**src/rtl/cell_rmw_ctrl_pkg.sv**
```systemverilog
// -----------------------------------------------------------------------------
// cell_rmw_ctrl_pkg
// Shared definitions for the cell read-modify-write sequencer: FSM state
// encoding, ALU operation codes and requester indices.
// No ports (package).
// -----------------------------------------------------------------------------
package cell_rmw_ctrl_pkg;

    typedef enum logic [2:0] {
        IDLE  = 3'd0,
        READ  = 3'd1,
        WAIT  = 3'd2,
        APPLY = 3'd3,
        WRITE = 3'd4
    } state_e;

    localparam logic OP_INC = 1'b0;
    localparam logic OP_DEC = 1'b1;

    localparam logic REQ_CORE  = 1'b0;
    localparam logic REQ_DEBUG = 1'b1;

endpackage

```
**src/rtl/cell_rmw_ctrl_if.sv**
```systemverilog
// -----------------------------------------------------------------------------
// cell_rmw_ctrl_if
// Bundles the requester handshake, the memory port and the ALU port of the
// cell read-modify-write sequencer.
//   slave  : the sequencer side (drives *_o, samples *_i)
//   master : the environment side (requesters, memory, ALU)
// Signals:
//   req_valid_i/req_ready_o   2-bit handshake, bit 0 = core, bit 1 = debug
//   req_addr_i/op_i/cnt_i     per-requester payload
//   mem_addr_o/rd_en_o/rdata_i/wr_en_o/wdata_o   cell memory port
//   alu_data_o/alu_op_o/alu_result_i             external inc/dec ALU
//   done_o/done_id_o/result_o                    completion report
// -----------------------------------------------------------------------------
interface cell_rmw_ctrl_if #(
    parameter int ADDR_W = 8,
    parameter int CNT_W  = 4
);
    logic [1:0]             req_valid_i;
    logic [1:0]             req_ready_o;
    logic [1:0][ADDR_W-1:0] req_addr_i;
    logic [1:0]             req_op_i;
    logic [1:0][CNT_W-1:0]  req_cnt_i;

    logic [ADDR_W-1:0]      mem_addr_o;
    logic                   mem_rd_en_o;
    logic [7:0]             mem_rdata_i;
    logic                   mem_wr_en_o;
    logic [7:0]             mem_wdata_o;

    logic [7:0]             alu_data_o;
    logic                   alu_op_o;
    logic [7:0]             alu_result_i;

    logic                   done_o;
    logic                   done_id_o;
    logic [7:0]             result_o;

    modport slave (
        input  req_valid_i, req_addr_i, req_op_i, req_cnt_i,
        input  mem_rdata_i, alu_result_i,
        output req_ready_o, mem_addr_o, mem_rd_en_o, mem_wr_en_o, mem_wdata_o,
        output alu_data_o, alu_op_o, done_o, done_id_o, result_o
    );

    modport master (
        output req_valid_i, req_addr_i, req_op_i, req_cnt_i,
        output mem_rdata_i, alu_result_i,
        input  req_ready_o, mem_addr_o, mem_rd_en_o, mem_wr_en_o, mem_wdata_o,
        input  alu_data_o, alu_op_o, done_o, done_id_o, result_o
    );
endinterface

```
**src/rtl/cell_rmw_ctrl_rr_arb2.sv**
```systemverilog
// -----------------------------------------------------------------------------
// rr_arb2
// Two-way round-robin arbiter with a last-grant pointer. On a tie the
// requester not granted last wins; a lone requester always wins.
// Ports:
//   clk, reset   clock, synchronous active-high reset (pointer -> debug)
//   en_i         grant allowed this cycle
//   req_i[1:0]   request vector
//   gnt_o[1:0]   one-hot grant (zero when nothing is granted)
//   gnt_id_o     index of the winner (meaningful when ptr_upd_o is high)
//   ptr_upd_o    a grant is issued and the pointer moves to the winner
// -----------------------------------------------------------------------------
module rr_arb2
    import cell_rmw_ctrl_pkg::*;
(
    input  logic       clk,
    input  logic       reset,
    input  logic       en_i,
    input  logic [1:0] req_i,
    output logic [1:0] gnt_o,
    output logic       gnt_id_o,
    output logic       ptr_upd_o
);

    logic last_q;
    logic last_d;

    // Winner selection and next pointer value.
    always_comb begin
        gnt_id_o = REQ_CORE;
        case (req_i)
            2'b01:   gnt_id_o = REQ_CORE;
            2'b10:   gnt_id_o = REQ_DEBUG;
            2'b11:   gnt_id_o = ~last_q;
            default: gnt_id_o = REQ_CORE;
        endcase
        ptr_upd_o = en_i & (|req_i);
        if (ptr_upd_o) begin
            gnt_o  = gnt_id_o ? 2'b10 : 2'b01;
            last_d = gnt_id_o;
        end else begin
            gnt_o  = 2'b00;
            last_d = last_q;
        end
    end

    // Last-grant pointer; resets to debug so the core wins the first tie.
    always_ff @(posedge clk) begin
        if (reset) begin
            last_q <= REQ_DEBUG;
        end else begin
            last_q <= last_d;
        end
    end

endmodule

```
**src/rtl/cell_rmw_ctrl.sv**
```systemverilog
// -----------------------------------------------------------------------------
// cell_rmw_ctrl
// Read-modify-write sequencer: accepts one request (cell address, inc/dec,
// repeat count), reads the cell, steps the external ALU once per repeat,
// writes the final value back and pulses done_o with the result.
// Build option: CELL_RMW_DEBUG_PORT_EN enables requester 1 (debug) and the
// round-robin arbiter; without it only the core requester is served.
// Ports:
//   clk, reset   clock, synchronous active-high reset (aborts any operation)
//   bus          cell_rmw_ctrl_if.slave (handshake, memory, ALU, completion)
// req_ready_o is combinational (same-cycle accept in IDLE); every other
// output is a register.
// -----------------------------------------------------------------------------
module cell_rmw_ctrl
    import cell_rmw_ctrl_pkg::*;
#(
    parameter int ADDR_W = 8,
    parameter int CNT_W  = 4
) (
    input  logic            clk,
    input  logic            reset,
    cell_rmw_ctrl_if.slave  bus
);

    state_e            state_q, state_d;
    logic              id_q, id_d;
    logic              op_q, op_d;
    logic [CNT_W-1:0]  cnt_q, cnt_d;
    logic [7:0]        acc_q, acc_d;
    logic [ADDR_W-1:0] addr_q, addr_d;
    logic              rd_q, rd_d;
    logic              wr_q, wr_d;
    logic [7:0]        wdata_q, wdata_d;
    logic              done_q, done_d;
    logic              done_id_q, done_id_d;
    logic [7:0]        result_q, result_d;
    logic [7:0]        alu_data_q, alu_data_d;
    logic              alu_op_q, alu_op_d;

    logic [1:0]        gnt_s;
    logic              gnt_id_s;
    logic              accept_s;
    logic              idle_en_s;

    // A request is never granted while reset is asserted, so a requester
    // cannot see ready for a transaction that is then thrown away.
    assign idle_en_s = (state_q == IDLE) & ~reset;

`ifdef CELL_RMW_DEBUG_PORT_EN
    rr_arb2 u_arb (
        .clk       (clk),
        .reset     (reset),
        .en_i      (idle_en_s),
        .req_i     (bus.req_valid_i),
        .gnt_o     (gnt_s),
        .gnt_id_o  (gnt_id_s),
        .ptr_upd_o (accept_s)
    );
`else
    logic unused_dbg_s;
    assign accept_s     = idle_en_s & bus.req_valid_i[0];
    assign gnt_s        = {1'b0, accept_s};
    assign gnt_id_s     = REQ_CORE;
    assign unused_dbg_s = ^{bus.req_valid_i[1], bus.req_addr_i[1],
                            bus.req_op_i[1], bus.req_cnt_i[1]};
`endif

    assign bus.req_ready_o = gnt_s;

    // Next-state, operand latching and registered-output next values.
    always_comb begin
        state_d = state_q;
        id_d    = id_q;
        op_d    = op_q;
        cnt_d   = cnt_q;
        acc_d   = acc_q;
        addr_d  = addr_q;
        case (state_q)
            IDLE: begin
                if (accept_s) begin
                    id_d    = gnt_id_s;
                    op_d    = bus.req_op_i[gnt_id_s];
                    cnt_d   = bus.req_cnt_i[gnt_id_s];
                    addr_d  = bus.req_addr_i[gnt_id_s];
                    state_d = READ;
                end else begin
                    state_d = IDLE;
                end
            end
            READ: state_d = WAIT;
            WAIT: begin
                acc_d = bus.mem_rdata_i;
                if (cnt_q == {CNT_W{1'b0}}) begin
                    state_d = WRITE;
                end else begin
                    state_d = APPLY;
                end
            end
            APPLY: begin
                acc_d = bus.alu_result_i;
                cnt_d = cnt_q - CNT_W'(1);
                if (cnt_q == CNT_W'(1)) begin
                    state_d = WRITE;
                end else begin
                    state_d = APPLY;
                end
            end
            WRITE:   state_d = IDLE;
            default: state_d = IDLE;
        endcase

        // Outputs are registered from the next state so they line up with
        // the state they belong to.
        rd_d      = (state_d == READ);
        wr_d      = (state_d == WRITE);
        done_d    = wr_d;
        wdata_d   = wr_d ? acc_d : wdata_q;
        result_d  = wr_d ? acc_d : result_q;
        done_id_d = wr_d ? id_q  : done_id_q;
        // The ALU operand equals the accumulator during APPLY and holds
        // its last value otherwise.
        alu_data_d = (state_d == APPLY) ? acc_d : alu_data_q;
        alu_op_d   = (state_d == APPLY) ? op_d  : alu_op_q;
    end

    // State and datapath registers.
    always_ff @(posedge clk) begin
        if (reset) begin
            state_q    <= IDLE;
            id_q       <= REQ_CORE;
            op_q       <= OP_INC;
            cnt_q      <= {CNT_W{1'b0}};
            acc_q      <= 8'h00;
            addr_q     <= {ADDR_W{1'b0}};
            rd_q       <= 1'b0;
            wr_q       <= 1'b0;
            wdata_q    <= 8'h00;
            done_q     <= 1'b0;
            done_id_q  <= 1'b0;
            result_q   <= 8'h00;
            alu_data_q <= 8'h00;
            alu_op_q   <= OP_INC;
        end else begin
            state_q    <= state_d;
            id_q       <= id_d;
            op_q       <= op_d;
            cnt_q      <= cnt_d;
            acc_q      <= acc_d;
            addr_q     <= addr_d;
            rd_q       <= rd_d;
            wr_q       <= wr_d;
            wdata_q    <= wdata_d;
            done_q     <= done_d;
            done_id_q  <= done_id_d;
            result_q   <= result_d;
            alu_data_q <= alu_data_d;
            alu_op_q   <= alu_op_d;
        end
    end

    assign bus.mem_addr_o  = addr_q;
    assign bus.mem_rd_en_o = rd_q;
    assign bus.mem_wr_en_o = wr_q;
    assign bus.mem_wdata_o = wdata_q;
    assign bus.alu_data_o  = alu_data_q;
    assign bus.alu_op_o    = alu_op_q;
    assign bus.done_o      = done_q;
    assign bus.done_id_o   = done_id_q;
    assign bus.result_o    = result_q;

endmodule

```
**src/flat_wrapper.sv**
```systemverilog
// flat-port wrapper written by rule: the top's interface ports become plain ports
module cell_rmw_ctrl_flat import cell_rmw_ctrl_pkg::*;
#(
    parameter int ADDR_W = 8,
    parameter int CNT_W  = 4
)
  (clk, reset, bus_req_valid_i, bus_req_addr_i, bus_req_op_i, bus_req_cnt_i, bus_mem_rdata_i, bus_alu_result_i, bus_req_ready_o, bus_mem_addr_o, bus_mem_rd_en_o, bus_mem_wr_en_o, bus_mem_wdata_o, bus_alu_data_o, bus_alu_op_o, bus_done_o, bus_done_id_o, bus_result_o);
  cell_rmw_ctrl_if #(.ADDR_W(ADDR_W), .CNT_W(CNT_W)) bus_i ();
  input  logic clk;
  input  logic reset;
  input wire logic [$bits(bus_i.req_valid_i)-1:0] bus_req_valid_i;
  input wire logic [$bits(bus_i.req_addr_i)-1:0] bus_req_addr_i;
  input wire logic [$bits(bus_i.req_op_i)-1:0] bus_req_op_i;
  input wire logic [$bits(bus_i.req_cnt_i)-1:0] bus_req_cnt_i;
  input wire logic [$bits(bus_i.mem_rdata_i)-1:0] bus_mem_rdata_i;
  input wire logic [$bits(bus_i.alu_result_i)-1:0] bus_alu_result_i;
  output wire logic [$bits(bus_i.req_ready_o)-1:0] bus_req_ready_o;
  output wire logic [$bits(bus_i.mem_addr_o)-1:0] bus_mem_addr_o;
  output wire logic [$bits(bus_i.mem_rd_en_o)-1:0] bus_mem_rd_en_o;
  output wire logic [$bits(bus_i.mem_wr_en_o)-1:0] bus_mem_wr_en_o;
  output wire logic [$bits(bus_i.mem_wdata_o)-1:0] bus_mem_wdata_o;
  output wire logic [$bits(bus_i.alu_data_o)-1:0] bus_alu_data_o;
  output wire logic [$bits(bus_i.alu_op_o)-1:0] bus_alu_op_o;
  output wire logic [$bits(bus_i.done_o)-1:0] bus_done_o;
  output wire logic [$bits(bus_i.done_id_o)-1:0] bus_done_id_o;
  output wire logic [$bits(bus_i.result_o)-1:0] bus_result_o;
  assign bus_i.req_valid_i = bus_req_valid_i;
  assign bus_i.req_addr_i = bus_req_addr_i;
  assign bus_i.req_op_i = bus_req_op_i;
  assign bus_i.req_cnt_i = bus_req_cnt_i;
  assign bus_i.mem_rdata_i = bus_mem_rdata_i;
  assign bus_i.alu_result_i = bus_alu_result_i;
  assign bus_req_ready_o = bus_i.req_ready_o;
  assign bus_mem_addr_o = bus_i.mem_addr_o;
  assign bus_mem_rd_en_o = bus_i.mem_rd_en_o;
  assign bus_mem_wr_en_o = bus_i.mem_wr_en_o;
  assign bus_mem_wdata_o = bus_i.mem_wdata_o;
  assign bus_alu_data_o = bus_i.alu_data_o;
  assign bus_alu_op_o = bus_i.alu_op_o;
  assign bus_done_o = bus_i.done_o;
  assign bus_done_id_o = bus_i.done_id_o;
  assign bus_result_o = bus_i.result_o;
  cell_rmw_ctrl #(.ADDR_W(ADDR_W), .CNT_W(CNT_W)) u_core (.clk(clk), .reset(reset), .bus(bus_i));
endmodule
```
**config.mk**
```make
export PLATFORM = asap7
export DESIGN_NAME = cell_rmw_ctrl_flat
export DESIGN_NICKNAME = d
export VERILOG_FILES = /design/src/rtl/cell_rmw_ctrl_pkg.sv /design/src/rtl/cell_rmw_ctrl_if.sv /design/src/rtl/cell_rmw_ctrl_rr_arb2.sv /design/src/rtl/cell_rmw_ctrl.sv /design/src/flat_wrapper.sv
export SDC_FILE = /design/constraint.sdc
export NUM_CORES = 1
export LEC_CHECK = 0
export ABC_AREA = 0
export BUFFER_PORTS_ARGS = -buffer_cell BUFx4_ASAP7_75t_R
export CAP_MARGIN = 10
export CORE_UTILIZATION = 30
export CORNER = BC
export CTS_CLUSTER_DIAMETER = 15
export CTS_CLUSTER_SIZE = 14
export DETAILED_ROUTE_END_ITERATION = 10
export PLACE_DENSITY = 0.56
export SYNTH_ARGS = -nofsm -noshare
export SYNTH_HDL_FRONTEND = slang
export SYNTH_SLANG_ARGS = --single-unit
```
**constraint.sdc**
```tcl
# times in ps, capacitances in fF
create_clock -name clk -period 225 [get_ports clk]
set_clock_uncertainty 10 [all_clocks]
set_input_delay 22.5 -clock clk [delete_from_list [all_inputs] [get_ports clk]]
set_output_delay 22.5 -clock clk [all_outputs]
set_load 0.5 [all_outputs]
```
# Word-level counts from Yosys, hierarchy flattened
# Index checks and enable logic that the tools add are counted.
[totals] in_bits=46 rom_bits=0 register_bits=43 ram_bits=0 output_inout_bits=39 memories=0 latchBits=0
[classes] div_mod_pow=0 magnitude_cmp=0 bitwise=3 n_mux=9 n_mul=0 n_shift=0 add_sub_neg=1 eq_ne=8 reduce_logical=5
[ops] cell="8-bit case mux with 2 select lines" count=1
[ops] cell="3-bit case mux with 4 select lines" count=1
[ops] cell="3-bit by 2-bit equality test with 1-bit output (second input constant)" count=3
[ops] cell="4-bit case mux with 2 select lines" count=1
[ops] cell="3-bit by 1-bit equality test with 1-bit output (second input constant)" count=2
[ops] cell="3-bit 2-to-1 mux" count=2
[ops] cell="4-bit by 1-bit equality test with 1-bit output (second input constant)" count=1
[ops] cell="4-bit logical NOT" count=1
[ops] cell="4-bit 2-to-1 mux" count=1
[ops] cell="2-bit AND reduction" count=2
[ops] cell="4-bit by 1-bit subtractor with 4-bit output (second input constant)" count=1
[ops] cell="3-bit equality test (second input constant)" count=1
[ops] cell="3-bit logical NOT" count=1
[ops] cell="1-bit 2-to-1 mux" count=3
[ops] cell="1-bit AND" count=2
[ops] cell="2-bit by 1-bit != test with 1-bit output (second input constant)" count=1
[ops] cell="2-bit nonzero test" count=1
[ops] cell="1-bit inverter" count=1

# Logic depth before layout (Yosys ltp)
# Gate-level depths: netlist of the first run.
[logic_depth] depth_word=6 mapped_depth=6

# Least setup slack after synthesis of the first run
# Ideal clock, no wire load.
[synth_timing] kind="register -> register" start="register u_core.bus.mem_wr_en_o (netlist name)" end="register u_core.addr_q[3], in the netlist u_core.bus.mem_addr_o[3]" path_buffers=1 path_slack_ps=45.6 arrival_ps=154.4 t_required_ps=199.9 path_stages_with_launch=7 period_less_slack_ps=179.4 setup_time_ps=15.1 path_cell_list="DFFHQNx1 INVx1 OR5x2 INVx4 BUFx12f AO21x1 OA21x2"
[synth_lines] item="end signal: assignment" line_no="cell_rmw_ctrl.sv:134" source="addr_q <= {ADDR_W{1'b0}};"
[synth_lines] item="end signal: assignment" line_no="cell_rmw_ctrl.sv:149" source="addr_q <= addr_d;"
[synth_lines] item="end: declaration" line_no="cell_rmw_ctrl.sv:30" source="logic [ADDR_W-1:0] addr_q, addr_d;"

==> impl_results.md, run 1 <==
- Top FF cell, synth: DFFHQNx1
- Total gr overflow: 0
- DP Area: 37.1 sq um
- Critical path startpoint category: flop
- Worst setup EP type: primary output
- Number of inserted diodes: 0
- Clk pin slew, worst setup/hold paths: 30 ps
- Endpoints failing hold: 0
- Cell variety after synth: 27
- Setup TNS Final: 0 ps
- Sequential cell area fraction in the yosys report: 41.4%
- HPWL Detailed: 451 microns
- Post-route ant nets: 0
- Largest net degree at the start of global routing: 28
- Filler instances: 513
- Vias in the first global route: 2205
- Residual DRC: 0
- CTS H-Tree Depth: 2
- Area leader, netlist: DFFHQNx1
- DR iter-0 viols: 36
- Worst endpoint data arrival time: 179 ps
- Crit path largest cell delay: 53 ps
- Worst VDD drop: 3970 uV
- Die area: 142 sq um
- Tightest Pin Transition: 84.3 ps
- Final worst path period share: 94.1%
- Row cnt: 36
- CTS tree: built
- Gate Count Post-Synth: 229
- Worst setup path category: reg -> out
- DR WL M4: 49 microns
- Core region area: 96.1 sq um
- Worst path slowest cell: DFFHQNx2
- Final hold slack: 2.17 ps
- Crit path buf inv count: 3
- Ys async rst share: 0%
- Synth-to-layout area growth: 33.6%
- Max-cap violations: 0
- Tmin final: 212 ps
- CTS max path bufs: 2
- Die width: 11.9 microns
- Cell family with most CP delay: flip-flops
- Slew headroom: 73.7%
- Max Fclk: 4.72 GHz
- Final Instance Area: 39.6 sq um
- Vias per cell: 5.54
- Clk sinks: 42
- Final Setup Violations: 0
- Share of cells above drive strength 1: 49.7%
- Synth top area share: 41.4%
- PwrDens: 19500 nW/um^2
- Initial Utilization: 30.8%
- Post-layout util: 41.2%
- Syn Area/Cell: 0.129 sq um
- Synth area leaders: DFFHQNx1 (41%), AOI211x1 (11%), OA21x2 (6.5%)
- Warnings from Yosys: 1
- GP Congestion: 0.510
- Critical Path, Cell by Cell: INVx1 -> OR5x2 -> INVx5 -> BUFx4
- Netlist area before placement: 29.6 sq um
- Via count: 2117
- Min-Delay Path Class: in -> reg
- Nets: 355
- WP data required: 193 ps
- Slew Limit Fails: 0
- Final wirelength: 594 microns
- M3 WL post-DR: 264 microns
- Total track usage: 5.22%
- DR WL/cell: 1.55 microns
- Die height: 11.9 microns
- Clock root cell: BUFx2
- DRT Pass-1 Iters: 3
- CP Max Fanout: 9
- Outcome: complete, no violations
- RSZ-0062 raised after global routing: no
- WL M2: 225 microns
- First-pass GRT wire length: 949 microns
- IO Port Bufs: 68
- Post-synthesis sequential element count: 42
- I/O pin total: 85
- Worst-Skew Late Latency: 41 ps
- Num CTS Buffers: 5
- Lkg Pwr: 24.1 nW
==> placed cells by master, fill, tap and decap left out <==
master | netlist | layout
OR5x1 | 1 | 1
OA211x2 | 1 | 1
OR5x2 | 1 | 1
OA21x2 | 19 | 19
DFFHQNx1 | 42 | 40
AND2x2 | 11 | 11
BUFx3 | 4 | 12
DFFHQNx2 | 0 | 2
AND4x1 | 3 | 3
AND3x1 | 12 | 12
TIELOx1 | 1 | 2
OR4x1 | 1 | 1
BUFx4 | 0 | 68
AO32x1 | 3 | 3
AOI211x1 | 19 | 19
NOR2x1 | 10 | 10
OR3x1 | 1 | 1
INVx3 | 0 | 2
INVx5 | 0 | 2
OAI21x1 | 9 | 9
INVx1 | 33 | 33
BUFx2 | 22 | 24
XOR2x2 | 1 | 1
NAND2x1 | 3 | 3
NAND2x2 | 1 | 1
OR2x2 | 9 | 9
XNOR2x1 | 1 | 1
INVx2 | 1 | 1
AO21x1 | 18 | 18
==> cell type report <==
class / count / area (sq um) / share of cell area (%)
clock buffer: 5 / 0.365 / 0.921
tie: 2 / 0.0875 / 0.221
clock inverter: 3 / 0.248 / 0.626
sequential: 42 / 12.3 / 31.0
multi-input combinational: 124 / 13.5 / 34.2
inverter: 35 / 1.60 / 4.05
timing repair buffer: 99 / 9.37 / 23.7
tap: 72 / 2.10 / 5.31
==> state kept, by name (all words and copies together) (netlist names) <==
name                    count
u_core.bus.mem_addr_o       8
u_core.bus.mem_rd_en_o      1
u_core.bus.alu_op_o         1
u_core.bus.alu_data_o       8
u_core.bus.mem_wr_en_o      1
u_core.state_q              2
u_core.bus.mem_wdata_o      8
u_core.acc_q                8
u_core.cnt_q                4
u_core.op_q                 1
==> where the power goes <==
part	switching, mW	internal, mW	leakage (nW)	total [mW]
clock	0.100	0.0395	0.397	0.140
combinational	0.117	0.158	16.7	0.275
sequential	0.0186	0.338	6.93	0.357
total	0.236	0.536	24.1	0.772
==> per-layer routing <==
metal | GRT usage (%) | vias to the layer above | share of wire [%]
M7 | 0 | - | 0
M6 | 0 | 0 | 0
M5 | 2.80 | 0 | 9.1
M4 | 2.33 | 50 | 8.2
M3 | 9.77 | 101 | 44
M2 | 10.8 | 1064 | 38
M1 | - | 902 | -
==> final timing paths <==
path	startpoint	to	slack, ps	cells after the start
worst max-delay path	u_core.bus.mem_wr_en_o$_SDFF_PP0_	bus_req_ready_o[0]	13	4
worst min-delay path	bus_req_cnt_i[3]	u_core.cnt_q[3]$_SDFFE_PP0P_	2	3
worst max register to register	u_core.bus.mem_wr_en_o$_SDFF_PP0_	u_core.bus.mem_wdata_o[4]$_SDFFE_PP0P_	31	5
worst min register to register	u_core.bus.alu_data_o[7]$_SDFFE_PP0P_	u_core.bus.alu_data_o[7]$_SDFFE_PP0P_	31	1
==> timing repair <==
item	CTS	global route
pin swaps	0	0
setup buffers	0	5
hold buffers	13	6
endpoints found under the hold margin	10	6
gates resized for setup	1	2
endpoints found under the setup margin	1	1
==> worst register-to-register path: stages, from the launching register on <==
cell and delay [ps]:
DFFHQNx2 53, INVx1 12, BUFx3 21, OR5x1 53, AND2x2 24, AOI211x1 10
==> cell usage after synthesis (3+ instances only) <==
| master | instances |
|---|---|
| DFFHQNx1 | 42 |
| INVx1 | 33 |
| BUFx2 | 22 |
| AOI211x1 | 19 |
| OA21x2 | 19 |
| AO21x1 | 18 |
| AND3x1 | 12 |
| AND2x2 | 11 |
| NOR2x1 | 10 |
| OAI21x1 | 9 |
| OR2x2 | 9 |
| BUFx3 | 4 |
| AND4x1 | 3 |
| AO32x1 | 3 |
| NAND2x1 | 3 |
==> metrics by stage <==
stage | worst slack (ps) | power (mW) | instances
floorplan | 45.6 | 0.560 | 230
global placement | 32.6 | 0.631 | 350
detailed placement | 34.7 | 0.632 | 350
CTS | 1.12 | 0.771 | 371
global route | 8.06 | 0.799 | 382
finish | 13.3 | 0.772 | 382
==> logic make-up (layout without fill, tap and decap cells) <==
| family | Yosys count | in the layout | share of synthesized area [%] |
|---|---|---|---|
| other | 1 | 2 | 0.148 |
| AOI/OAI and AO/OA | 69 | 69 | 28.2 |
| xor gates and xnor gates | 2 | 2 | 1.13 |
| and+or+nand+nor | 53 | 53 | 16.3 |
| DFF | 42 | 42 | 41.4 |
| buffers and inverters | 62 | 142 | 12.9 |
No activity file was read; power rests on OpenSTA's default activity.
==> run 2, diff against run 1 <==
--- a/config.mk
+++ b/config.mk
@@ -8,12 +8,13 @@
 export ABC_AREA = 0
 export BUFFER_PORTS_ARGS = -buffer_cell BUFx4_ASAP7_75t_R
 export CAP_MARGIN = 10
-export CORE_UTILIZATION = 30
+export CORE_UTILIZATION = 50
 export CORNER = BC
 export CTS_CLUSTER_DIAMETER = 15
 export CTS_CLUSTER_SIZE = 14
 export DETAILED_ROUTE_END_ITERATION = 10
-export PLACE_DENSITY = 0.56
+export PLACE_DENSITY = 0.83
+export SLEW_MARGIN = 10
 export SYNTH_ARGS = -nofsm -noshare
 export SYNTH_HDL_FRONTEND = slang
 export SYNTH_SLANG_ARGS = --single-unit
==> impl_results.md, run 2 (same netlist as run 1, synthesis figures left out) <==
- Endpoints failing hold: 0
- Clock root cell: BUFx2
- R2R Path End: u_core.bus.mem_wdata_o[7]$_SDFFE_PP0P_
- Reg2reg start: u_core.bus.mem_wr_en_o$_SDFF_PP0_
- Critical Path, Cell by Cell: INVx2 -> OR5x2 -> INVx4 -> BUFx4
- Share of cells above drive strength 1: 48.0%
- Critical path endpoint: bus_req_ready_o[0]
- Max Fclk: 4.56 GHz
- CTS tree: built
- Largest net degree at the start of global routing: 28
- Core region area: 58.0 sq um
- Final worst path period share: 97.4%
- DRT Pass-1 Iters: 2
- Lkg Pwr: 23.7 nW
- Clk pin slew, worst setup/hold paths: 29 ps
- Min-Delay Path Class: in -> reg
- DR WL/cell: 1.51 microns
- Num CTS Buffers: 5
- Vias per cell: 5.94
- Die height: 9.70 microns
- Total track usage: 7.15%
- Final Setup Violations: 0
- Worst endpoint data arrival time: 187 ps
- CTS max path bufs: 2
- Crit path buf inv count: 3
- FF-to-FF setup slack: 31 ps
- HPWL Detailed: 415 microns
- Synth-to-layout area growth: 29.9%
- Nets: 345
- Worst VDD drop: 4780 uV
- Worst setup EP type: primary output
- I/O pin total: 85
- Final worst slack: 5.75 ps
- Cell family with most CP delay: flip-flops
- Pint: 561 uW
- Die area: 94.0 sq um
- Sw frac: 29.0%
- IO Port Bufs: 68
- Most common cell after layout, fill and taps aside: BUFx4
- Slew headroom: 76.0%
- Max-cap violations: 0
- CTS H-Tree Depth: 2
- Clk sinks: 42
- First-pass GRT wire length: 897 microns
- Post-place setup slack: 35.4 ps
- Number of inserted diodes: 0
- Crit path largest cell delay: 55 ps
- PwrDens: 20500 nW/um^2
- Setup TNS Final: 0 ps
- Outcome: complete, no violations
- DR iter-0 viols: 35
- Psw: 229 uW
- FF+latch area: 12.3 sq um
- Multi-input logic area: 13.5 sq um
- Initial Utilization: 51.1%
- WP data required: 193 ps
- Pwr Total: 790 uW
- Residual DRC: 0
- Worst path slowest cell: DFFHQNx2
- Post-CTS repair timing setup buffer count: 0
- Final hold slack: 1.56 ps
- Most frequent cells in the layout: BUFx4 (68), DFFHQNx1 (40), INVx1 (33)
- Tmin final: 219 ps
- Filler instances: 310
- Post-route ant nets: 0
- Die width: 9.70 microns
- Final wirelength: 538 microns
- Worst-Skew Late Latency: 40 ps
- RSZ-0062 raised after global routing: no
- Row cnt: 28
- Sequential share of power: 45.2%
- Crit path launch: u_core.state_q[0]$_SDFF_PP0_
- CP Max Fanout: 17
- Reg2Reg Depth: 5
- GP Congestion: 0.532
- Slew Limit Fails: 0
- Vias in the first global route: 2089
- Critical path depth: 4
- Via count: 2114
- Worst setup path category: reg -> out
- Post-layout util: 66.3%
- Critical path startpoint category: flop
- Total gr overflow: 0
- Combinational power share: 33.8%
- Clock share of power: 21.0%
- Tightest Pin Transition: 76.9 ps
-- run 2: changes by cell type in the layout (fill, tap and decap cells not counted) --
cell / previous run / this run
BUFx12: 0 / 1
BUFx2: 24 / 19
BUFx3: 12 / 8
INVx3: 2 / 0
INVx4: 0 / 1
INVx5: 2 / 1
-- run 2: power groups by stage --
stage / Sequential, mW / Combinational [mW] / Clock [mW]
after floorplan: 0.365 / 0.195 / 0
after global placement: 0.368 / 0.261 / 0
after detailed placement: 0.368 / 0.263 / 0
after CTS: 0.357 / 0.268 / 0.166
after global routing: 0.359 / 0.280 / 0.174
final: 0.357 / 0.267 / 0.166
-- run 2: stage by stage --
stage	std cells	instance area [sq um]
final	356	38.5
after detailed placement	335	36.7
after CTS	353	38.2
after global placement	335	36.7
after floorplan	230	29.7
after global routing	356	38.5
-- run 2: how the worst min path moves through the flow --
stage	from	to	slack [ps]	cells after the start
finish	bus_req_addr_i[1]	u_core.bus.mem_addr_o[1]$_SDFFE_PP0P_	2	3
global route	bus_req_cnt_i[0]	u_core.cnt_q[0]$_SDFFE_PP0P_	0.1	3
CTS	bus_req_addr_i[6]	u_core.bus.mem_addr_o[6]$_SDFFE_PP0P_	0.7	3
detailed placement	u_core.bus.alu_data_o[4]$_SDFFE_PP0P_	u_core.bus.alu_data_o[4]$_SDFFE_PP0P_	31	1
global placement	u_core.bus.alu_op_o$_SDFFE_PP0P_	u_core.bus.alu_op_o$_SDFFE_PP0P_	30	1
floorplan	bus_req_addr_i[3]	u_core.bus.mem_addr_o[3]$_SDFFE_PP0P_	18	1
-- run 2: timing repair --
action,4_1_cts,5_1_grt
endpoints found under the hold margin,10,3
gates resized for setup,0,2
hold buffers,10,3
endpoints found under the setup margin,0,1
-- run 2: tightest hold or removal path, delay by kind of cell --
family	cells	cell delay, ps
compound gates	1	16
buf+inv	2	27
-- run 2: per-layer routing --
metal	wire (microns)	GRT usage, %
M2	200	15.2
M5	47	4.53
M7	0	0
M4	36	2.36
M6	0	0
M3	253	13.1
-- run 2: cell type report --
class	instances	area share, %
repair buffers	89	22.3
tie cells	2	0.227
multi-input cells	124	35.1
flip-flops and latches	42	31.9
clock buffers	7	1.74
clock inverters	1	0.265
well taps	56	4.25
inverters	35	4.13
==> run 3, diff against run 2 <==
--- a/config.mk
+++ b/config.mk
@@ -6,14 +6,14 @@
 export NUM_CORES = 1
 export LEC_CHECK = 0
 export ABC_AREA = 0
-export BUFFER_PORTS_ARGS = -buffer_cell BUFx4_ASAP7_75t_R
 export CAP_MARGIN = 10
-export CORE_UTILIZATION = 50
+export CORE_UTILIZATION = 62
 export CORNER = BC
 export CTS_CLUSTER_DIAMETER = 15
 export CTS_CLUSTER_SIZE = 14
 export DETAILED_ROUTE_END_ITERATION = 10
-export PLACE_DENSITY = 0.83
+export DONT_BUFFER_PORTS = 1
+export PLACE_DENSITY = 0.82
 export SLEW_MARGIN = 10
 export SYNTH_ARGS = -nofsm -noshare
 export SYNTH_HDL_FRONTEND = slang
==> impl_results.md, run 3 (same netlist as run 1, synthesis figures left out) <==
- Outcome: complete, no violations
- Post-CTS sizing: 0
- Endpoints failing hold: 0
- HPWL Detailed: 378 microns
- GP Congestion: 0.499
- Total gr overflow: 0
- Setup TNS Final: 0 ps
- Most common cell after layout, fill and taps aside: BUFx2
- Worst setup path category: reg -> out
- Vias per cell: 6.70
- Slew headroom: 63.3%
- WP data required: 193 ps
- Total track usage: 9.27%
- IO Port Bufs: 0
- Final Instance Area: 33.2 sq um
- Die height: 8.91 microns
- Final Setup Violations: 0
- First-pass GRT wire length: 931 microns
- FF+latch area: 12.2 sq um
- DRT Pass-1 Iters: 2
- Core region area: 46.3 sq um
- Filler instances: 215
- Multi-input logic area: 13.5 sq um
- Final wirelength: 561 microns
- Max Fclk: 4.90 GHz
- Vias in the first global route: 2084
- Worst endpoint data arrival time: 171 ps
- Post-layout util: 71.7%
- Max-cap violations: 0
- CP Max Fanout: 17
- Worst setup EP type: primary output
- CTS max path bufs: 2
- Min-Delay Path Class: in -> reg
- Tmin final: 204 ps
- Share of cells above drive strength 1: 39.2%
- Clk pin slew, worst setup/hold paths: 28 ps
- Clk sinks: 42
- Most frequent cells in the layout: BUFx2 (49), DFFHQNx1 (42), INVx1 (33)
- Nets: 306
- Final worst path period share: 90.7%
- DR WL/cell: 1.81 microns
- CTS tree: built
- Via count: 2078
- Post-CTS repair timing setup buffer count: 0
- Initial Utilization: 64.0%
- Worst-Skew Late Latency: 39 ps
- DR iter-0 viols: 34
- PwrDens: 21500 nW/um^2
- Row cnt: 25
- Hold buffer count at cts: 44
- DP Area: 29.4 sq um
- Tightest Pin Transition: 118 ps
- RSZ-0062 raised after global routing: no
- Die width: 8.91 microns
- Post-route ant nets: 0
- Lkg Pwr: 18.9 nW
- Largest net degree at the start of global routing: 28
- Residual DRC: 0
- Number of inserted diodes: 0
- Critical path startpoint category: flop
- Clock root cell: BUFx2
- Die area: 79.4 sq um
- CTS H-Tree Depth: 2
- I/O pin total: 85
- Synth-to-layout area growth: 12.1%
- Slew Limit Fails: 0
- Worst VDD drop: 5030 uV
- Num CTS Buffers: 5
## run 3: per-stage QoR
step,hold slack (ps),cells,setup WS (ps),power (mW)
CTS,1.75,310,24.2,0.710
global route,1.70,310,15.1,0.730
finish,2.38,310,21.0,0.712
detailed placement,11.8,259,31.7,0.557
global placement,11.4,259,32.8,0.554
floorplan,18.1,230,45.6,0.560
## run 3: power breakdown
part           internal (mW)  switching [mW]  total [mW]  leakage, nW
clock network         0.0434          0.0907       0.134        0.353
logic                  0.109           0.111       0.220         11.7
registers              0.338          0.0207       0.358         6.84
total                  0.490           0.222       0.712         18.9
## run 3: area by class of cell
class                      count  share of cell area [%]
clock buffer                   6                    1.45
clock inverter                 1                   0.220
multi-input combinational    124                    40.7
inverter                      35                    4.79
timing repair buffer          50                    11.2
sequential                    42                    36.9
tap                           50                    4.39
tie                            2                   0.264
## run 3: layer usage
layer  routed length (microns)  global-route usage [%]
M3                         279                    19.3
M2                         183                    17.7
M7                           0                       0
M4                          61                    4.30
M5                          36                    3.79
M6                           0                       0
## run 3: final timing paths
check / start / to / slack, ps / cells after the start
setup / recovery: u_core.bus.mem_wr_en_o$_SDFF_PP0_ / bus_req_ready_o[0] / 21 / 3
hold reg to reg: u_core.bus.alu_op_o$_SDFFE_PP0P_ / u_core.bus.alu_op_o$_SDFFE_PP0P_ / 32 / 1
hold / removal: bus_alu_result_i[7] / u_core.acc_q[7]$_SDFF_PP0_ / 2 / 4
setup reg to reg: u_core.state_q[0]$_SDFF_PP0_ / u_core.cnt_q[2]$_SDFFE_PP0P_ / 25 / 6
## run 3: critical path: stages (launching register included)
cell      delay (ps)
DFFHQNx1          53
INVx1             16
OR5x2             43
INVx4             17
